File: src/rtl/fw_pkg.sv
// Shared floyd_warshall constants and the loader FSM state encoding.
package fw_pkg;
  localparam int FW_N      = 8;
  localparam int FW_WIDTH  = 32;
  localparam int FW_ADDR_W = $clog2(FW_N * FW_N);

  typedef enum logic [2:0] {
    IDLE,
    LOAD,
    DRAIN,
    KICK,
    RUN
  } fw_loader_state_e;
endpackage

File: src/rtl/fw_path_loader.sv
// Streams an N*N distance matrix into the path memory, kicks the kernel and waits for it.
// Optional RUN watchdog: define FW_LOADER_TIMEOUT_EN.
module fw_path_loader
  import fw_pkg::*;
#(
  parameter int  WIDTH          = FW_WIDTH,
  parameter int  N              = FW_N,
  parameter int  TIMEOUT_CYCLES = 4096,
  localparam int ADDR_W         = $clog2(N * N)
) (
  input  logic              clk,
  input  logic              rst,
  input  logic              load_req,
  input  logic              in_valid,
  input  logic [WIDTH-1:0]  in_data,
  output logic              in_ready,
  output logic              path_wr_en,
  output logic [ADDR_W-1:0] path_wr_addr,
  output logic [WIDTH-1:0]  path_wr_data,
  output logic              kernel_start,
  input  logic              kernel_done,
  output logic              busy,
  output logic              done,
  output logic              timeout
);
  localparam logic [ADDR_W-1:0] LAST = ADDR_W'(N * N - 1);

  fw_loader_state_e  state;
  logic [ADDR_W-1:0] cnt;
  logic              expire;

  assign in_ready = (state == LOAD);
  assign busy     = (state != IDLE);

`ifdef FW_LOADER_TIMEOUT_EN
  localparam int TW = $clog2(TIMEOUT_CYCLES + 1);
  logic [TW-1:0] run_cnt;

  // KICK counts as the first elapsed cycle, so expiry lands exactly TIMEOUT_CYCLES after KICK
  assign expire = (run_cnt == TW'(TIMEOUT_CYCLES - 1));

  always_ff @(posedge clk or posedge rst) begin
    if (rst) begin
      run_cnt <= '0;
      timeout <= 1'b0;
    end else begin
      if (state == KICK)     run_cnt <= TW'(1);
      else if (state == RUN) run_cnt <= run_cnt + TW'(1);
      if (state == IDLE && load_req)                 timeout <= 1'b0;
      else if (state == RUN && !kernel_done && expire) timeout <= 1'b1;
    end
  end
`else
  assign expire  = 1'b0;
  assign timeout = 1'b0;
`endif

  always_ff @(posedge clk or posedge rst) begin
    if (rst) begin
      state        <= IDLE;
      cnt          <= '0;
      path_wr_en   <= 1'b0;
      path_wr_addr <= '0;
      path_wr_data <= '0;
      kernel_start <= 1'b0;
      done         <= 1'b0;
    end else begin
      path_wr_en   <= 1'b0;
      kernel_start <= 1'b0;
      done         <= 1'b0;
      unique case (state)
        IDLE: if (load_req) begin
          state <= LOAD;
          cnt   <= '0;
        end
        LOAD: if (in_valid) begin
          path_wr_en   <= 1'b1;
          path_wr_addr <= cnt;
          path_wr_data <= in_data;
          cnt          <= cnt + ADDR_W'(1);
          if (cnt == LAST) state <= DRAIN;
        end
        DRAIN: begin
          state        <= KICK;
          kernel_start <= 1'b1;
        end
        KICK: state <= RUN;
        RUN: begin
          if (kernel_done) begin
            state <= IDLE;
            done  <= 1'b1;
          end else if (expire) begin
            state <= IDLE;
          end
        end
        default: state <= IDLE;
      endcase
    end
  end
endmodule

File: config.mk
export PLATFORM = asap7
export DESIGN_NAME = fw_path_loader
export DESIGN_NICKNAME = d
export VERILOG_FILES = /design/src/rtl/fw_pkg.sv /design/src/rtl/fw_path_loader.sv
export SDC_FILE = /design/constraint.sdc
export NUM_CORES = 1
export LEC_CHECK = 0
export ABC_AREA = 0
export BUFFER_PORTS_ARGS = -buffer_cell BUFx2_ASAP7_75t_R
export CORE_UTILIZATION = 35
export CORNER = BC
export CTS_CLUSTER_DIAMETER = 8
export DETAILED_ROUTE_END_ITERATION = 6
export PLACE_DENSITY = 0.56
export SYNTH_ARGS = -nofsm -noshare
export SYNTH_HDL_FRONTEND = slang
export SYNTH_SLANG_ARGS = --single-unit
File: constraint.sdc
# times in ps, capacitances in fF
create_clock -name clk -period 440 [get_ports clk]
set_input_delay 88 -clock clk [delete_from_list [all_inputs] [get_ports clk]]
set_output_delay 88 -clock clk [all_outputs]
set_load 1 [all_outputs]
==> impl_metrics.env <==
export IMPL_status="finished, final reports clean"
export IMPL_drt_vias_per_instance=5.58
export IMPL_clock_sinks=50
export IMPL_syn_area_per_cell_um2=0.147
export IMPL_cp_data_required_time_ps=352
export IMPL_first_pass_iters=3
export IMPL_maxCapViolCount=0
export IMPL_route_vias_total=2414
export IMPL_tns_ps=0
export IMPL_yosys_area_share_simple_pct=17.5
export IMPL_ant_nets=0
export IMPL_n_antenna_cell=0
export IMPL_cp_end_kind="output port"
export IMPL_synth_top_area_share_pct=54.5
export IMPL_slew_viol_final=0
export IMPL_port_buffers=79
export IMPL_dieArea_um2=143
export IMPL_final_hold_viol_count=0
export IMPL_reg2reg_to="path_wr_addr[1]"
export IMPL_syn_area_um2=34.8
export IMPL_synth_fa_ha_area_share_pct=0
export IMPL_yosysSeqAreaShare_pct=54.5
export IMPL_post_place_cells=427
export IMPL_synthTopCellsByArea="DFFASRHQNx1 (54%), OA21x2 (12%), OR2x2 (8.3%)"
export IMPL_crit_fanout=15
export IMPL_ctsHoldBuffers=0
export IMPL_synthTopCellsByCount="INVx1 (52), DFFASRHQNx1 (50), OA21x2 (41)"
export IMPL_overflow=0
export IMPL_ys_warn_count=1
export IMPL_initial_core_util_pct=36.0
export IMPL_synthArstFlopShare_pct=100
export IMPL_ys_flop_type="DFFASRHQNx1"
export IMPL_critPathTopFamily="flip-flops"
export IMPL_grt_setup_unrepaired="no"
export IMPL_p_leak_nw=20.9
export IMPL_grt_max_degree=45
export IMPL_die_y_um=12.0
export IMPL_cp_startpoint="state[0]"
export IMPL_synth_xor_area_share_pct=0
export IMPL_grt_pass1_wl_um=1110
export IMPL_synth_comb_area_leader="simple AND/OR/NAND/NOR gates"
export IMPL_multiInputGateArea_um2=11.8
export IMPL_drc_errors=0
export IMPL_ir_worst_vdd_mv=2.79
export IMPL_cp_depth=3
export IMPL_reg2reg_from="state[0]"
export IMPL_critPathKind="register to output port"
export IMPL_period_minus_slack_ps=283
export IMPL_hp_class="register to register"
export IMPL_start_kind="register"
export IMPL_place_congestion=0.504
export IMPL_ff2ff_path_depth=3
export IMPL_crit_buf_inv=2
export IMPL_grtUsageTotal_pct=5.76
export IMPL_fmax_mhz=3530
export IMPL_synthDistinctLibCells=25
export IMPL_placementRows=36
export IMPL_finalSetupViolCount=0
export IMPL_area_growth_pct=26.1
export IMPL_drive_above_1_share_pct=47.1
export IMPL_clock_path_buffers=2
export IMPL_max_stage_delay_ps=78
export IMPL_drtIter0Drc=64
export IMPL_seqCellArea_um2=19.0
export IMPL_fillers=548
export IMPL_synthCells=236
export IMPL_io_pins=81
export IMPL_synth_compound_area_share_pct=16.3
export IMPL_endpoint="in_ready"
export IMPL_routedWlPerCell_um=1.54
export IMPL_path_cells="INVx1, AND2x2, BUFx2"
export IMPL_fin_skew_ps=4.36
export IMPL_post_cts_setup_buffers=0
export IMPL_max_slew_margin_rel_pct=40.8
export IMPL_htreeDepth=2
export IMPL_clock_latency_ps=41
export IMPL_r2r_setup_slack_ps=201
export IMPL_yosysMostFrequentCell="INVx1"
export IMPL_synth_seq_cells=50
export IMPL_powerDensity_mw_per_mm2=12600
export IMPL_fin_cells=433
export IMPL_nNetsFinal=399
export IMPL_core_um2=96.6
export IMPL_yosysTopAreaCell="DFFASRHQNx1"
export IMPL_cts_clk_slew_worst_paths_ps=29
export IMPL_tightest_slew_ps=189
export IMPL_fp_dieW_um=12.0
export IMPL_dpl_hpwl_um=486
export IMPL_grt_pass1_vias=2333
export IMPL_wl_um=666
export IMPL_period_share_pct=64.4
export IMPL_crit_slowest_cell="DFFASRHQNx1"
export IMPL_cts_tree="done"
export IMPL_cts_root_buffer="BUFx2"
export IMPL_numCtsBuffers=5
export IMPL_worst_ep_arrival_time_ps=195
export IMPL_postCtsResizedCells=0
-- report_power, final --
group          internal [mW]  switching (mW)  leakage, nW  total, mW
sequential             0.222          0.0352         5.94      0.257
clock                 0.0258          0.0503        0.370     0.0761
combinational          0.119          0.0994         14.6      0.218
total                  0.366           0.185         20.9      0.551
-- per-layer routing --
metal  vias up  global-route usage, %  routed length [um]
M1         926                      -                   -
M2        1307                   13.8                 293
M3         137                   10.1                 276
M4          44                   2.35                  59
M5           0                   2.29                  36
M6           0                      0                   0
M7           -                      0                   0
-- state kept, by name, summed over array words and instances, names as in the netlist --
register,cells
path_wr_en,1
kernel_start,1
cnt,6
path_wr_addr,6
path_wr_data,32
state,3
done,1
-- metrics by stage --
step | worst slack (ps) | util, % | hold WS, ps | total power [mW] | area [um^2]
4_1_cts | 155 | 45.5 | 41.6 | 0.558 | 43.9
3_5_place_dp | 176 | 44.9 | 41.1 | 0.483 | 43.4
2_1_floorplan | 249 | - | 38.6 | 0.431 | 36.9
6_report | 157 | 45.5 | 41.6 | 0.551 | 43.9
5_1_grt | 147 | 45.5 | 43.8 | 0.574 | 43.9
3_3_place_gp | 180 | 44.9 | 41.5 | 0.482 | 43.4
-- worst min path at each step --
stage | from | end | slack, ps | depth (start not counted)
after detailed placement | cnt[5] | cnt[5] | 41 | 1
after floorplan | cnt[5] | cnt[5] | 39 | 1
after global routing | cnt[5] | cnt[5] | 44 | 1
after CTS | cnt[5] | cnt[5] | 42 | 1
after global placement | cnt[5] | cnt[5] | 41 | 1
final | cnt[5] | cnt[5] | 42 | 1
-- placed cells by master, fill, tap and decap left out --
cell type / count
AND4x1: 1
OR2x2: 33
TIELOx1: 1
AND3x1: 4
OR3x1: 7
AND2x2: 4
AO31x2: 1
BUFx3: 2
TIEHIx1: 50
AND5x1: 1
OA21x2: 41
OA211x2: 2
BUFx8: 1
INVx1: 52
AOI21x1: 4
NAND2x2: 1
OR5x1: 2
OAI21x1: 4
NOR2x1: 2
BUFx2: 84
INVx6: 1
AO21x1: 1
NAND2x1: 8
OR4x1: 4
DFFASRHQNx1: 50
-- area by class of cell --
class	instances	share of cell area, %
Tie cell	51	5.08
Clock buffer	6	1.23
Sequential cell	50	43.2
Tap cell	72	4.78
Inverter	53	5.45
Timing Repair Buffer	81	13.5
Multi-Input combinational cell	120	26.8
-- kinds of logic (layout without fill, tap and decap cells) --
logic type	count (synthesis)	after routing
simple gates	67	67
other cells	2	51
buf+inv	64	140
flops	50	50
compound gates	53	53
Power figures use the tool's default switching activity.
